--- config.mk ---
export PLATFORM = asap7
export DESIGN_NAME = fifo_rd_drain
export DESIGN_NICKNAME = d
export VERILOG_FILES = /design/src/rtl/fifo_rd_pkg.sv /design/src/rtl/fifo_rd_skid2.sv /design/src/rtl/fifo_rd_drain.sv
export SDC_FILE = /design/constraint.sdc
export NUM_CORES = 1
export LEC_CHECK = 0
export ABC_AREA = 1
export BUFFER_PORTS_ARGS = -buffer_cell BUFx2_ASAP7_75t_R
export CORE_ASPECT_RATIO = 0.75
export CORE_MARGIN = 1.2
export CORE_UTILIZATION = 35
export CORNER = TC
export CTS_BUF_LIST = BUFx8_ASAP7_75t_R
export DETAILED_ROUTE_END_ITERATION = 10
export GPL_ROUTABILITY_DRIVEN = 0
export PLACE_DENSITY_LB_ADDON = 0.05
export SETUP_SLACK_MARGIN = 30.0
export SLEW_MARGIN = 20
export SYNTH_ARGS = -nofsm -noshare
export SYNTH_HDL_FRONTEND = slang
export SYNTH_SLANG_ARGS = --single-unit
--- constraint.sdc ---
# times in ps, capacitances in fF
create_clock -name rclk -period 555 [get_ports rclk]
set_clock_uncertainty 10 [all_clocks]
set_input_delay 0 -clock rclk [delete_from_list [all_inputs] [get_ports rclk]]
set_output_delay 0 -clock rclk [all_outputs]
set_load 5 [all_outputs]
--- src/rtl/fifo_rd_pkg.sv ---
// Shared state encoding and default widths for the async-FIFO read drainer.
// No logic; constants and types only.
// Imported by fifo_rd_drain and fifo_rd_skid2.
package fifo_rd_pkg;

  localparam int DSIZE_DEF = 32;
  localparam int CSIZE_DEF = 8;

  typedef enum logic [1:0] {
    IDLE  = 2'd0,
    READ  = 2'd1,
    FLUSH = 2'd2,
    DONE  = 2'd3
  } state_t;

endpackage

--- src/rtl/fifo_rd_skid2.sv ---
// Two-entry in-order skid buffer between the async FIFO pop and the downstream port.
// Latency: a word pushed at edge N is the head after edge N when the buffer was empty.
// Backpressure: a push is refused when full unless a pop happens in the same cycle; head held while not popped.
module fifo_rd_skid2 #(
  parameter int DSIZE = fifo_rd_pkg::DSIZE_DEF
) (
  input  logic             clk,
  input  logic             rst_n,
  input  logic             push,
  input  logic [DSIZE-1:0] push_data,
  input  logic             pop,
  output logic [1:0]       occupancy,
  output logic [DSIZE-1:0] head
);

  logic [DSIZE-1:0] entry0;
  logic [DSIZE-1:0] entry1;
  logic [1:0]       occ;
  logic             do_pop;
  logic             do_push;

  assign do_pop    = pop && (occ != 2'd0);
  assign do_push   = push && ((occ != 2'd2) || do_pop);
  assign occupancy = occ;
  assign head      = entry0;

  // Entry storage and occupancy; entry0 is always the oldest word.
  always_ff @(posedge clk) begin
    if (!rst_n) begin
      entry0 <= '0;
      entry1 <= '0;
      occ    <= 2'd0;
    end else begin
      case ({do_push, do_pop})
        2'b10: begin
          if (occ == 2'd0) entry0 <= push_data;
          else             entry1 <= push_data;
          occ <= occ + 2'd1;
        end
        2'b01: begin
          entry0 <= entry1;
          occ    <= occ - 2'd1;
        end
        2'b11: begin
          if (occ == 2'd1) begin
            entry0 <= push_data;
          end else begin
            entry0 <= entry1;
            entry1 <= push_data;
          end
        end
        default: begin
          occ <= occ;
        end
      endcase
    end
  end

endmodule

--- src/rtl/fifo_rd_drain.sv ---
// Drains a requested burst of words from an async FIFO read port to a valid/ready stream, with count and checksum.
// Latency: word popped at edge N appears on m_data/m_valid after edge N when the skid buffer is empty.
// Backpressure: rinc stops when the 2-entry skid is full; m_ready never feeds rinc combinationally.
module fifo_rd_drain
  import fifo_rd_pkg::*;
#(
  parameter int DSIZE = DSIZE_DEF,
  parameter int CSIZE = CSIZE_DEF
) (
  input  logic             rclk,
  input  logic             rrst_n,
  input  logic             start,
  input  logic [CSIZE-1:0] len,
  input  logic             rempty,
  input  logic [DSIZE-1:0] rdata,
  output logic             rinc,
  output logic [DSIZE-1:0] m_data,
  output logic             m_valid,
  input  logic             m_ready,
  output logic             busy,
  output logic             done,
  output logic [CSIZE-1:0] rd_count,
  output logic [DSIZE-1:0] checksum
);

  state_t           state;
  state_t           state_nxt;
  logic [CSIZE-1:0] remaining;
  logic [1:0]       occupancy;
  logic             start_acc;
  logic             pop;

  assign start_acc = (state == IDLE) && start;
  assign rinc      = (state == READ) && !rempty && (remaining != '0) && (occupancy != 2'd2);
  assign m_valid   = (occupancy != 2'd0);
  assign pop       = m_valid && m_ready;
  assign busy      = (state == READ) || (state == FLUSH);
  assign done      = (state == DONE);

  // State register.
  always_ff @(posedge rclk) begin
    if (!rrst_n) state <= IDLE;
    else         state <= state_nxt;
  end

  // Next-state logic; READ lingers one cycle after the last pop before flushing.
  always_comb begin
    state_nxt = state;
    case (state)
      IDLE: begin
        if (start) state_nxt = (len == '0) ? DONE : READ;
      end
      READ: begin
        if (remaining == '0) state_nxt = FLUSH;
      end
      FLUSH: begin
        if (occupancy == 2'd0) state_nxt = DONE;
      end
      DONE: begin
        state_nxt = IDLE;
      end
      default: begin
        state_nxt = IDLE;
      end
    endcase
  end

  // Burst bookkeeping: cleared on an accepted start, stepped on every pop, held otherwise.
  always_ff @(posedge rclk) begin
    if (!rrst_n) begin
      remaining <= '0;
      rd_count  <= '0;
      checksum  <= '0;
    end else if (start_acc) begin
      remaining <= len;
      rd_count  <= '0;
      checksum  <= '0;
    end else if (rinc) begin
      remaining <= remaining - CSIZE'(1);
      rd_count  <= rd_count + CSIZE'(1);
      checksum  <= checksum + rdata;
    end
  end

  fifo_rd_skid2 #(
    .DSIZE(DSIZE)
  ) u_skid (
    .clk       (rclk),
    .rst_n     (rrst_n),
    .push      (rinc),
    .push_data (rdata),
    .pop       (pop),
    .occupancy (occupancy),
    .head      (m_data)
  );

endmodule

Word-level counts from Yosys, hierarchy flattened
Cells that the tools add are included.
{"block": "word_totals", "regBits": 116, "latch_bits": 0, "ram_bits": 0, "romBits": 0, "input_bits": 45, "output_inout_bits": 76, "elab_cells": 65, "memories": 0}
{"block": "classes", "n_addsub": 5, "n_mul": 0, "div": 0, "magnitude_cmp": 0, "eq_ne": 14, "shift": 0, "n_mux": 14, "bitwise": 1, "reduce_logical": 24}
{"cell": "32-bit two-way mux", "count": 4}
{"cell": "32-bit case mux with 3 select lines", "count": 1}
{"cell": "32-bit case mux with 2 select lines", "count": 1}
{"cell": "32-bit adder", "count": 1}
{"cell": "8-bit zero test", "count": 2}
{"cell": "8-bit two-way mux", "count": 2}
{"cell": "8-bit by 1-bit adder with 8-bit output (second input constant)", "count": 1}
{"cell": "2-bit equality test (second input constant)", "count": 4}
{"cell": "2-bit two-way mux", "count": 4}
{"cell": "2-bit inequality test (second input constant)", "count": 4}
{"cell": "2-bit case mux with 4 select lines", "count": 1}
{"cell": "2-bit nonzero test", "count": 4}
{"cell": "8-bit nonzero test", "count": 1}
{"cell": "8-bit by 1-bit subtractor with 8-bit output (second input constant)", "count": 1}
{"cell": "1-bit logical AND", "count": 7}
{"cell": "2-bit by 1-bit equality test with 1-bit output (second input constant)", "count": 3}
{"cell": "2-bit by 1-bit inequality test with 1-bit output (second input constant)", "count": 3}
{"cell": "3-bit AND reduction", "count": 2}
{"cell": "2-bit zero test", "count": 2}
{"cell": "2-bit case mux with 2 select lines", "count": 1}
{"cell": "3-bit nonzero test", "count": 1}
{"cell": "2-bit by 1-bit adder with 2-bit output (second input constant)", "count": 1}
{"cell": "1-bit logical OR", "count": 2}
{"cell": "2-bit AND reduction", "count": 1}
{"cell": "4 further kinds", "count": 4}

Depth between registers and ports, before layout
Gate-level depths: netlist (run 1).
{"block": "logic_depth", "depth_word": 8, "depth_mapped": 12, "mapped_depth_nobuf": 12}

Hierarchy
Synthesis (run 1) repeated with hierarchy kept, for this count alone.
{"block": "hier_totals", "cells_unflattened": 1246, "area_unflattened_um2": 141.995}
{"module": "fifo_rd_drain", "n_inst": 1, "cells_each": 703, "area_each_um2": 80.613}
{"module": "fifo_rd_skid2", "n_inst": 1, "cells_each": 543, "area_each_um2": 61.382}

Worst setup path before layout (run 1)
OpenSTA, ideal clock, no wires.
{"block": "synth_path", "path_kind": "reg-to-reg", "from": "register remaining[1]", "to": "register checksum[10]", "arrival_time_ps": 309.2, "t_required_ps": 527.4, "path_slack_ps": 218.3, "stages_incl_launch_ff": 10, "n_path_buf": 2, "cell_sequence": "DFFHQNx1 -> NAND2x2 -> NOR3x2 -> NAND3x2 -> OAI21x1 -> NOR2x2 -> NAND2x1 -> BUFx3 -> BUFx3 -> OA21x2"}
{"block": "synth_between", "elab_chain_len": 3}
{"element": "start: declaration", "line": "fifo_rd_drain.sv:28", "source": "logic [CSIZE-1:0] remaining;"}
{"element": "start signal: assignment", "line": "fifo_rd_drain.sv:75", "source": "remaining <= len;"}
{"element": "start signal: assignment", "line": "fifo_rd_drain.sv:79", "source": "remaining <= remaining - CSIZE'(1);"}
{"element": "8-bit nonzero test", "line": "fifo_rd_drain.sv:34", "source": "assign rinc = (state == READ) && !rempty && (remaining != '0) && (occupancy != 2'd2);"}
{"element": "1-bit logical AND (2 in a row)", "line": "fifo_rd_drain.sv:34"}
{"element": "end signal: assignment", "line": "fifo_rd_drain.sv:81", "source": "checksum <= checksum + rdata;"}
{"element": "end: declaration", "line": "fifo_rd_drain.sv:23", "source": "output logic [DSIZE-1:0] checksum"}
Every way passes these cells.
A chain may end at the register's enable or synchronous reset.

Final worst setup path (run 1)
{"block": "layout_path", "from": "register remaining[1]", "to": "register u_skid.entry1[24]"}
{"block": "layout_between", "elab_chain_len": 7, "word_cells_on_any_way": 11, "cone_classes": "eq/ne: 4; mux: 1; reduce/logical: 6"}
{"element": "8-bit nonzero test *", "line": "fifo_rd_drain.sv:34"}
{"element": "1-bit logical AND * (2 in a row)", "line": "fifo_rd_drain.sv:34"}
{"element": "1-bit logical AND *", "line": "fifo_rd_skid2.sv:23", "source": "assign do_push = push && ((occ != 2'd2) || do_pop);"}
{"element": "2-bit equality test", "line": "fifo_rd_skid2.sv:34", "source": "case ({do_push, do_pop})"}
{"element": "2-bit inequality test (no source line) / 2-bit nonzero test (equally long branches)"}
{"element": "3-bit AND reduction (no source line)"}
{"element": "end signal: assignment", "line": "fifo_rd_skid2.sv:37", "source": "else entry1 <= push_data;"}
{"element": "end signal: assignment", "line": "fifo_rd_skid2.sv:49", "source": "entry1 <= push_data;"}
{"element": "end: declaration", "line": "fifo_rd_skid2.sv:17", "source": "logic [DSIZE-1:0] entry1;"}
Mark *: on every way between the ends. The rest lies on a longest branch, timed or not.

==> results of run 1 <==
layer usage:
metal  vias up  part of all wire, %
M7           -                    0
M6           0                    0
M5           0                  2.8
M4          92                  6.0
M3         376                   40
M2        5375                   51
M1        3959                    -
power by group through the flow:
stage                     clock network, mW  logic, mW  registers [mW]
after floorplan                           0      0.581           0.383
after CTS                             0.245      0.680           0.377
final                                 0.240      0.672           0.377
after detailed placement                  0      0.663           0.386
after global routing                  0.253      0.710           0.380
after global placement                    0      0.661           0.386
cells in the final DEF (no fill, tap or decap), types with 2 or more instances in the layout:
cell type,netlist,routed
BUFx2,25,241
INVx1,181,180
AOI21x1,159,159
NAND2x1,158,158
OAI21x1,126,126
DFFHQNx1,116,116
NOR2x1,79,79
OA21x2,65,65
AO21x1,41,40
XOR2x2,36,36
XNOR2x2,24,24
AND2x2,23,23
BUFx8,0,21
OR2x2,12,12
BUFx3,10,9
AND3x1,8,8
NAND3x1,6,6
INVx2,0,5
NOR3x1,3,3
OR3x1,3,3
BUFx6f,4,3
NAND2x2,2,2
NOR3x2,2,2
NOR2x2,2,2
OR4x1,2,2
MAJx2,2,2
INVx5,0,2
INVx4,0,2
area by class of cell:
cell class / instances / area, um2 / area share [%]
Multi-Input combinational cell: 758 / 81.87 / 54.48
Sequential cell: 116 / 33.83 / 22.51
Timing Repair Buffer: 253 / 18.79 / 12.51
Inverter: 181 / 7.946 / 5.288
Clock buffer: 21 / 3.674 / 2.445
Tap cell: 120 / 3.499 / 2.329
Clock inverter: 9 / 0.6707 / 0.4463
logic make-up (layout without fill, tap and decap cells):
| kind of cell | count (synthesis) | after routing | share of synthesized area [%] |
|---|---|---|---|
| xor gates and xnor gates | 60 | 60 | 7.517 |
| DFF | 116 | 116 | 26.42 |
| adders and majority gates | 3 | 3 | 0.3645 |
| buffers and inverters | 226 | 464 | 9.636 |
| AOI/OAI and AO/OA | 393 | 393 | 34.20 |
| and+or+nand+nor | 302 | 302 | 21.86 |
stage by stage:
stage               util [%]  setup WS, ps  hold WS [ps]
floorplan                  -         218.3        0.8384
global placement       38.42         131.2         21.01
detailed placement     38.42         128.3         21.31
CTS                    42.08         133.3        0.1409
global route           42.10         109.5        0.1380
finish                 42.10         129.8         1.646
how the worst max path moves through the flow:
stage	from	end	slack, ps	depth (start not counted)
floorplan	remaining[1]$_SDFFE_PN0P_	checksum[10]$_SDFFE_PP0P_	218	9
global placement	remaining[2]$_SDFFE_PN0P_	remaining[3]$_SDFFE_PN0P_	131	8
detailed placement	remaining[0]$_SDFFE_PN0P_	remaining[6]$_SDFFE_PN0P_	128	8
CTS	remaining[0]$_SDFFE_PN0P_	remaining[6]$_SDFFE_PN0P_	133	8
global route	remaining[2]$_SDFFE_PN0P_	remaining[1]$_SDFFE_PN0P_	110	8
finish	remaining[1]$_SDFFE_PN0P_	u_skid.entry1[24]$_SDFFE_PN0P_	130	10
state kept, by name, summed over array words and instances, names as in the netlist:
register and cells:
checksum 32, u_skid.entry1 32, state 2, rd_count 8, u_skid.occupancy 2, remaining 8, u_skid.head 32
worst max-delay path, cell delays in order (launching register included):
cell	delay [ps]
DFFHQNx1	70
NAND2x2	23
NOR3x2	24
NAND3x2	17
OAI21x1	46
NOR2x2	35
NAND2x2	53
BUFx6f	49
AOI21x1	19
OA21x2	26
BUFx2	19
timing repair:
action | 4_1_cts | 5_1_grt
resized for setup | 0 | 0
hold buffers | 120 | 1
hold endpoints to repair | 95 | 1
==> results.sh, run 1 <==
export IMPL_firstDrtPassIters=4
export IMPL_cts_max_level=4
export IMPL_m2_length_um=1633
export IMPL_power_internal_mw=0.7185
export IMPL_core_area_um2=356.9
export IMPL_r2r_cells=10
export IMPL_port_buffers=120
export IMPL_fin_area_um2=150.3
export IMPL_syn_inst=1100
export IMPL_fp_dieW_um=24.48
export IMPL_grt_max_degree=50
export IMPL_finalHoldViolCount=0
export IMPL_synth_nets=1146
export IMPL_synth_top_area_cell="DFFHQNx1"
export IMPL_clock_path_buffers=2
export IMPL_fin_nets=1373
export IMPL_synth_top_area_share_pct=26.42
export IMPL_switching_share_pct=44.26
export IMPL_syn2layout_area_growth_pct=17.39
export IMPL_die_area_um2=464.2
export IMPL_rrSetupSlack_ps=130
export IMPL_overflow=0
export IMPL_power_switching_mw=0.5708
export IMPL_wirelength_um=3203
export IMPL_fp_row_count=60
export IMPL_drtAntennaViolNets=0
export IMPL_wl_per_cell_um=2.197
export IMPL_placed_cells_incl_taps=1307
export IMPL_worstMarginPinSlew_ps=205.2
export IMPL_grt_pass1_vias=8885
export IMPL_clockPowerShare_pct=18.6
export IMPL_die_height_um=18.96
export IMPL_finalPower_mw=1.289
export IMPL_num_io_pins=121
export IMPL_holdPathStages=6
export IMPL_timing_final_crit_period_ps=425.2
export IMPL_start_kind="register"
export IMPL_m4_length_um=192
export IMPL_vias_per_cell=6.723
export IMPL_leakage_nw=135.9
export IMPL_fin_crit_sh_pct=76.62
export IMPL_hold_path_class="input pin to register"
export IMPL_fmax_mhz=2352
export IMPL_cts_tree="done"
export IMPL_final_cells=1458
export IMPL_synth_seq_cells=116
export IMPL_synth_area_um2=128.0
export IMPL_yosysMostFrequentCell="INVx1"
export IMPL_synth_top_cells_by_count="INVx1 (181), AOI21x1 (159), NAND2x1 (158), OAI21x1 (126), DFFHQNx1 (116)"
export IMPL_slew_headroom_pct=35.87
export IMPL_grt_pass1_wl_um=4865
export IMPL_synth_distinct_cells=31
export IMPL_setup_violations=0
export IMPL_hold_path_startpoint="rdata[13]"
export IMPL_cts_buffers=17
export IMPL_reg2reg_from="remaining[1]$_SDFFE_PN0P_"
export IMPL_use_m4_pct=2.163
export IMPL_dp_hpwl_um=2451
export IMPL_peakVddDrop_mv=4.789
export IMPL_p_comb_share_pct=52.2
export IMPL_m3WireLength_um=1288
export IMPL_busiest_layer="M2"
export IMPL_clock_latency_ps=65
export IMPL_drc=0
export IMPL_cts_root_buffer="BUFx8"
export IMPL_pwr_share_seq_pct=29.2
export IMPL_final_setup_tns_ps=0
export IMPL_m2_usage_pct=23.87
export IMPL_yosysSeqAreaShare_pct=26.42
export IMPL_ys_flop_type="DFFHQNx1"
export IMPL_powerDensity_mw_per_mm2=8581
export IMPL_required_ps=604
export IMPL_netlist_top_cells_area="DFFHQNx1 (26%), AOI21x1 (14%), OAI21x1 (11%)"
export IMPL_crit_arrival_ps=474
export IMPL_postPlaceCellArea_um2=137.1
export IMPL_cts_setup_buffers=0
export IMPL_dr_total_vias=9802
export IMPL_rr_endpoint="u_skid.entry1[24]$_SDFFE_PN0P_"
export IMPL_gr_usage_all_layers_pct=8.458
export IMPL_clk_pin_slew_ps=17
export IMPL_drive_above_1_share_pct=33.93
export IMPL_initial_utilization_pct=35.87
export IMPL_n_antenna_cell=0
export IMPL_path_max_fanout=46
export IMPL_final_max_slew_viol_count=0
export IMPL_maxCapViolations=0
export IMPL_yosysWarnings=1
export IMPL_whs_endpoint="u_skid.head[13]$_SDFFE_PN0P_"
export IMPL_syn_area_per_cell_um2=0.1164
export IMPL_ys_async_sr_fraction_pct=0
export IMPL_fillCellCount=2000
export IMPL_grt_use_m3_pct=13.70
export IMPL_outcome="completed"
export IMPL_rsz0062_at_grt="false"
export IMPL_first_iter_violations=99
export IMPL_clock_sinks=116
export IMPL_critPathKind="register to register"
export IMPL_end_kind="register"
Power figures use the tool's default switching activity.
==> inputs of run 2 (changes only) <==
==> constraint.sdc (replaced) <==
# times in ps, capacitances in fF
create_clock -name rclk -period 345 [get_ports rclk]
set_clock_uncertainty 10 [all_clocks]
set_input_delay 0 -clock rclk [delete_from_list [all_inputs] [get_ports rclk]]
set_output_delay 0 -clock rclk [all_outputs]
set_load 5 [all_outputs]
==> run 2 against run 1 <==
- clock-buffer cell count decreased by 1
- die area unchanged
- combinational power increased by 100%
- maximum frequency increased by 29%
- via count increased by 7.4%
- flip-flop and latch count unchanged
- worst setup slack got worse by 120 ps
- final cell count increased by 7.2%
- hold slack improved by 1.3 ps
- non-clock buffer count increased by 104
- register-to-register slack got worse by 120 ps
- global-route usage increased by 0.53 points
==> results.sh, run 2 (synthesis results as in run 1) <==
export IMPL_cts_buffers=17
export IMPL_grt_max_degree=36
export IMPL_switching_share_pct=42.47
export IMPL_outcome="completed"
export IMPL_m3WireLength_um=1468
export IMPL_m4_length_um=236
export IMPL_fmax_mhz=3022
export IMPL_cts_max_level=4
export IMPL_drive_above_1_share_pct=40.19
export IMPL_regArea_um2=33.83
export IMPL_finalHoldViolCount=0
export IMPL_fp_row_count=60
export IMPL_setup_violations=0
export IMPL_drtAntennaViolNets=0
export IMPL_cts_tree="done"
export IMPL_crit_arrival_ps=372
export IMPL_placed_cells_incl_taps=1335
export IMPL_first_iter_violations=156
export IMPL_fin_nets=1478
export IMPL_worstMarginPinSlew_ps=181.1
export IMPL_core_area_um2=356.9
export IMPL_powerDensity_mw_per_mm2=14200
export IMPL_fp_dieW_um=24.48
export IMPL_whs_ps=2.982
export IMPL_hold_path_class="input pin to register"
export IMPL_start_kind="register"
export IMPL_cts_root_buffer="BUFx8"
export IMPL_fillCellCount=1950
export IMPL_overflow=0
export IMPL_firstDrtPassIters=4
export IMPL_clock_latency_ps=64
export IMPL_timing_final_crit_period_ps=330.9
export IMPL_grt_pass1_wl_um=5171
export IMPL_end_kind="register"
export IMPL_critPathKind="register to register"
export IMPL_p_comb_share_pct=58.1
export IMPL_setup_ws_ps=14.07
export IMPL_die_area_um2=464.2
export IMPL_grt_pass1_vias=9415
export IMPL_wirelength_um=3525
export IMPL_port_buffers=120
export IMPL_pre_cts_ws_ps=5.306
export IMPL_clockPowerShare_pct=16.2
export IMPL_initial_utilization_pct=35.87
export IMPL_clk_pin_slew_ps=16
export IMPL_dr_total_vias=10525
export IMPL_layout_commonest_cell="BUFx2"
export IMPL_finalPower_mw=2.340
export IMPL_gr_usage_all_layers_pct=8.984
export IMPL_fin_crit_sh_pct=95.92
export IMPL_m2_length_um=1731
export IMPL_clock_path_buffers=2
export IMPL_final_cells=1563
export IMPL_maxCapViolations=0
export IMPL_n_antenna_cell=0
export IMPL_rsz0062_at_grt="true"
export IMPL_power_switching_mw=0.9938
export IMPL_required_ps=386
export IMPL_drc=0
export IMPL_slew_headroom_pct=43.40
export IMPL_peakVddDrop_mv=10.53
export IMPL_vias_per_cell=6.734
export IMPL_clock_sinks=116
export IMPL_layout_common_cells="BUFx2 (237), INVx1 (174), AOI21x1 (159)"
export IMPL_wl_per_cell_um=2.255
export IMPL_dp_hpwl_um=2612
export IMPL_leakage_nw=165.6
export IMPL_rrSetupSlack_ps=14
export IMPL_die_height_um=18.96
export IMPL_num_io_pins=121
export IMPL_pwr_share_seq_pct=25.7
export IMPL_final_max_slew_viol_count=0
export IMPL_path_max_fanout=8
export IMPL_syn2layout_area_growth_pct=28.77
export IMPL_multi_input_area_um2=82.95
export IMPL_final_setup_tns_ps=0
export IMPL_power_internal_mw=1.346
run 2: cell count changes in the layout (fill, tap and decap cells not counted), moves of 2 or more:
cell and delta:
NOR2x2 +3, INVx1 -6, INVx3 +3, BUFx4f +7, INVx2 +5, BUFx3 +59, BUFx12f +14, BUFx2 -4
NOR2x1 -2, BUFx6f +27, NAND2x2 +12, NAND2x1 -12
run 2: area by class of cell:
cell class / count / area share, %
Inverter: 181 / 4.882
Clock buffer: 20 / 2.123
Tap cell: 120 / 2.123
Clock inverter: 10 / 0.4422
Timing Repair Buffer: 357 / 19.59
Sequential cell: 116 / 20.52
Multi-Input combinational cell: 759 / 50.32
run 2: final timing paths:
kind / cells past startpoint / endpoint / start
min: 5 / remaining[7]$_SDFFE_PN0P_ / len[7]
min reg2reg: 1 / checksum[2]$_SDFFE_PP0P_ / checksum[2]$_SDFFE_PP0P_
max reg2reg: 12 / u_skid.entry1[7]$_SDFFE_PN0P_ / remaining[3]$_SDFFE_PN0P_
max: 12 / u_skid.entry1[7]$_SDFFE_PN0P_ / remaining[3]$_SDFFE_PN0P_
run 2: timing repair:
action                                  4_1_cts  5_1_grt
cloned                                        8       12
resized for setup                            35       50
hold endpoints to repair                     96        0
hold buffers                                116        0
endpoints found under the setup margin      102      112
pin swaps                                    18       20
setup buffers                                35       27
run 2: worst max-delay path: stages, from the launching register on:
cell and delay, ps:
DFFHQNx1 56, NAND2x1 28, NOR3x2 24, NAND3x2 18, OAI21x1 20, BUFx6f 23, NOR2x2 16, BUFx6f 21
NAND2x2 14, BUFx3 23, BUFx6f 21, AOI21x1 14, OA21x2 25
run 2: power groups by stage:
stage / Sequential (mW) / Combinational, mW / Clock (mW)
finish: 0.602 / 1.36 / 0.379
global route: 0.606 / 1.42 / 0.397
CTS: 0.602 / 1.30 / 0.384
detailed placement: 0.616 / 1.12 / 0
global placement: 0.616 / 1.12 / 0
floorplan: 0.617 / 0.956 / 0
run 2: per-stage QoR:
stage | util [%] | instance area (um2)
after floorplan | - | 129.4
after global placement | 39.37 | 140.5
after detailed placement | 39.37 | 140.5
after CTS | 44.55 | 159.0
after global routing | 46.18 | 164.8
final | 46.18 | 164.8
run 2: metal layers:
metal / vias to the layer above / share of wire, % / GRT usage [%]
M4: 98 / 6.7 / 2.541
M3: 396 / 42 / 14.90
M7: - / 0 / 0
M1: 4170 / - / -
M2: 5861 / 49 / 24.95
M6: 0 / 0 / 0
M5: 0 / 2.5 / 1.882
==> inputs of run 3 (changes only) <==
--- a/config.mk
+++ b/config.mk
@@ -14,7 +14,6 @@
 export CTS_BUF_LIST = BUFx8_ASAP7_75t_R
 export DETAILED_ROUTE_END_ITERATION = 10
 export GPL_ROUTABILITY_DRIVEN = 0
-export PLACE_DENSITY_LB_ADDON = 0.05
 export SETUP_SLACK_MARGIN = 30.0
 export SLEW_MARGIN = 20
 export SYNTH_ARGS = -nofsm -noshare
==> run 3 against run 2 <==
- cell area shrank 2.8%
- core utilization decreased by 1.3 points
- via count is 2.7% lower
- hold slack better by 0.66 ps
- maximum frequency up 4.8%
- largest cell class unchanged
==> results.sh, run 3 (synthesis results as in run 1) <==
export IMPL_outcome="completed"
export IMPL_initial_utilization_pct=35.87
export IMPL_clock_path_buffers=2
export IMPL_core_area_um2=356.9
export IMPL_wl_per_cell_um=2.154
export IMPL_fin_crit_sh_pct=91.50
export IMPL_firstDrtPassIters=3
export IMPL_start_kind="register"
export IMPL_finalPower_mw=2.217
export IMPL_pre_cts_ws_ps=11.15
export IMPL_layout_commonest_cell="BUFx2"
export IMPL_maxCapViolations=0
export IMPL_slew_headroom_pct=41.03
export IMPL_die_area_um2=464.2
export IMPL_wirelength_um=3300
export IMPL_peakVddDrop_mv=5.606
export IMPL_overflow=0
export IMPL_worstMarginPinSlew_ps=188.7
export IMPL_fin_nets=1445
export IMPL_drive_above_1_share_pct=38.53
export IMPL_fin_area_um2=160.1
export IMPL_drtAntennaViolNets=0
export IMPL_fmax_mhz=3168
export IMPL_syn2layout_area_growth_pct=25.10
export IMPL_fp_row_count=60
export IMPL_timing_final_crit_period_ps=315.7
export IMPL_vias_per_cell=6.684
export IMPL_finalHoldViolCount=0
export IMPL_cts_tree="done"
export IMPL_hold_path_class="input pin to register"
export IMPL_clk_pin_slew_ps=17
export IMPL_grt_max_degree=42
export IMPL_final_setup_tns_ps=0
export IMPL_required_ps=386
export IMPL_dr_total_vias=10240
export IMPL_end_kind="register"
export IMPL_n_antenna_cell=0
export IMPL_cts_buffers=17
export IMPL_crit_arrival_ps=356
export IMPL_num_io_pins=121
export IMPL_powerDensity_mw_per_mm2=13840
export IMPL_m4_length_um=278
export IMPL_multi_input_area_um2=82.67
export IMPL_m3WireLength_um=1380
export IMPL_clock_sinks=116
export IMPL_regArea_um2=33.84
export IMPL_grt_pass1_vias=9002
export IMPL_dp_hpwl_um=2489
export IMPL_first_iter_violations=67
export IMPL_layout_common_cells="BUFx2 (239), INVx1 (175), AOI21x1 (159)"
export IMPL_cts_root_buffer="BUFx8"
export IMPL_critPathKind="register to register"
export IMPL_setup_ws_ps=29.31
export IMPL_setup_violations=0
export IMPL_top_layer="M5"
export IMPL_grt_pass1_wl_um=4861
export IMPL_clock_latency_ps=64
export IMPL_final_max_slew_viol_count=0
export IMPL_fillCellCount=1854
export IMPL_fp_dieW_um=24.48
export IMPL_leakage_nw=154.7
export IMPL_drc=0
export IMPL_cts_max_level=4
export IMPL_die_height_um=18.96
export IMPL_path_max_fanout=25
export IMPL_port_buffers=120
export IMPL_m2_length_um=1531
export IMPL_rsz0062_at_grt="true"
export IMPL_gr_usage_all_layers_pct=8.290
export IMPL_postPlaceCellArea_um2=139.9
==> run 3: cell count changes in the layout (fill, tap and decap cells not counted), moves of 2 or more <==
| cell | change |
|---|---|
| BUFx3 | -15 |
| BUFx6f | -11 |
| NAND2x1 | +7 |
| NAND2x2 | -7 |
| BUFx12f | -6 |
| BUFx4f | -6 |
| BUFx2 | +2 |
| BUFx4 | +2 |
| BUFx8 | -2 |
| NOR2x1 | -2 |
| NOR2x2 | +2 |
==> run 3: what timing repair did <==
item	4_1_cts	5_1_grt
pin swaps	20	29
setup buffers	11	28
hold buffers	117	1
gates resized for setup	16	43
endpoints found under the hold margin	97	1
setup endpoints to repair	63	105
cloned	0	13
==> run 3: metal layers <==
layer  GRT usage (%)  vias up
M7                 0        -
M6                 0        0
M5             2.176        0
M4             2.583       96
M3             13.37      500
M2             22.85     5539
M1                 -     4105
==> run 3: report_power, final <==
group	switching, mW	internal [mW]
Sequential	0.0474	0.555
Clock	0.181	0.193
Combinational	0.742	0.499
==> run 3: stage by stage <==
stage / hold WS [ps] / util, % / instances
after global routing: 0.4003 / 44.87 / 1532
final: 3.646 / 44.87 / 1532
after floorplan: 0.8384 / - / 1100
after global placement: 20.80 / 39.20 / 1330
after detailed placement: 20.74 / 39.20 / 1330
after CTS: 0.08365 / 43.31 / 1490
==> run 3: cell type report <==
type                       count  area share [%]
tap                          120           2.185
multi-input combinational    759           51.62
timing repair buffer         324           17.27
inverter                     181           5.025
sequential                   116           21.13
clock inverter                14          0.8012
clock buffer                  18           1.966
==> run 3: path summary, 6_finish.rpt <==
kind	startpoint	to	slack, ps	cells after the start
hold reg to reg	checksum[2]$_SDFFE_PP0P_	checksum[2]$_SDFFE_PP0P_	56	1
setup / recovery	remaining[0]$_SDFFE_PN0P_	checksum[26]$_SDFFE_PP0P_	29	10
setup reg to reg	remaining[0]$_SDFFE_PN0P_	checksum[26]$_SDFFE_PP0P_	29	10
hold / removal	len[7]	remaining[7]$_SDFFE_PN0P_	4	5
==> run 3: critical path, cell delays in order (launching register included) <==
cell and delay (ps):
DFFHQNx1 61, NAND2x2 24, NOR3x2 21, NAND3x2 17, OAI21x1 23, NOR2x2 20, BUFx6f 22, NAND2x2 14
BUFx12f 25, AO21x1 33, AOI21x1 13
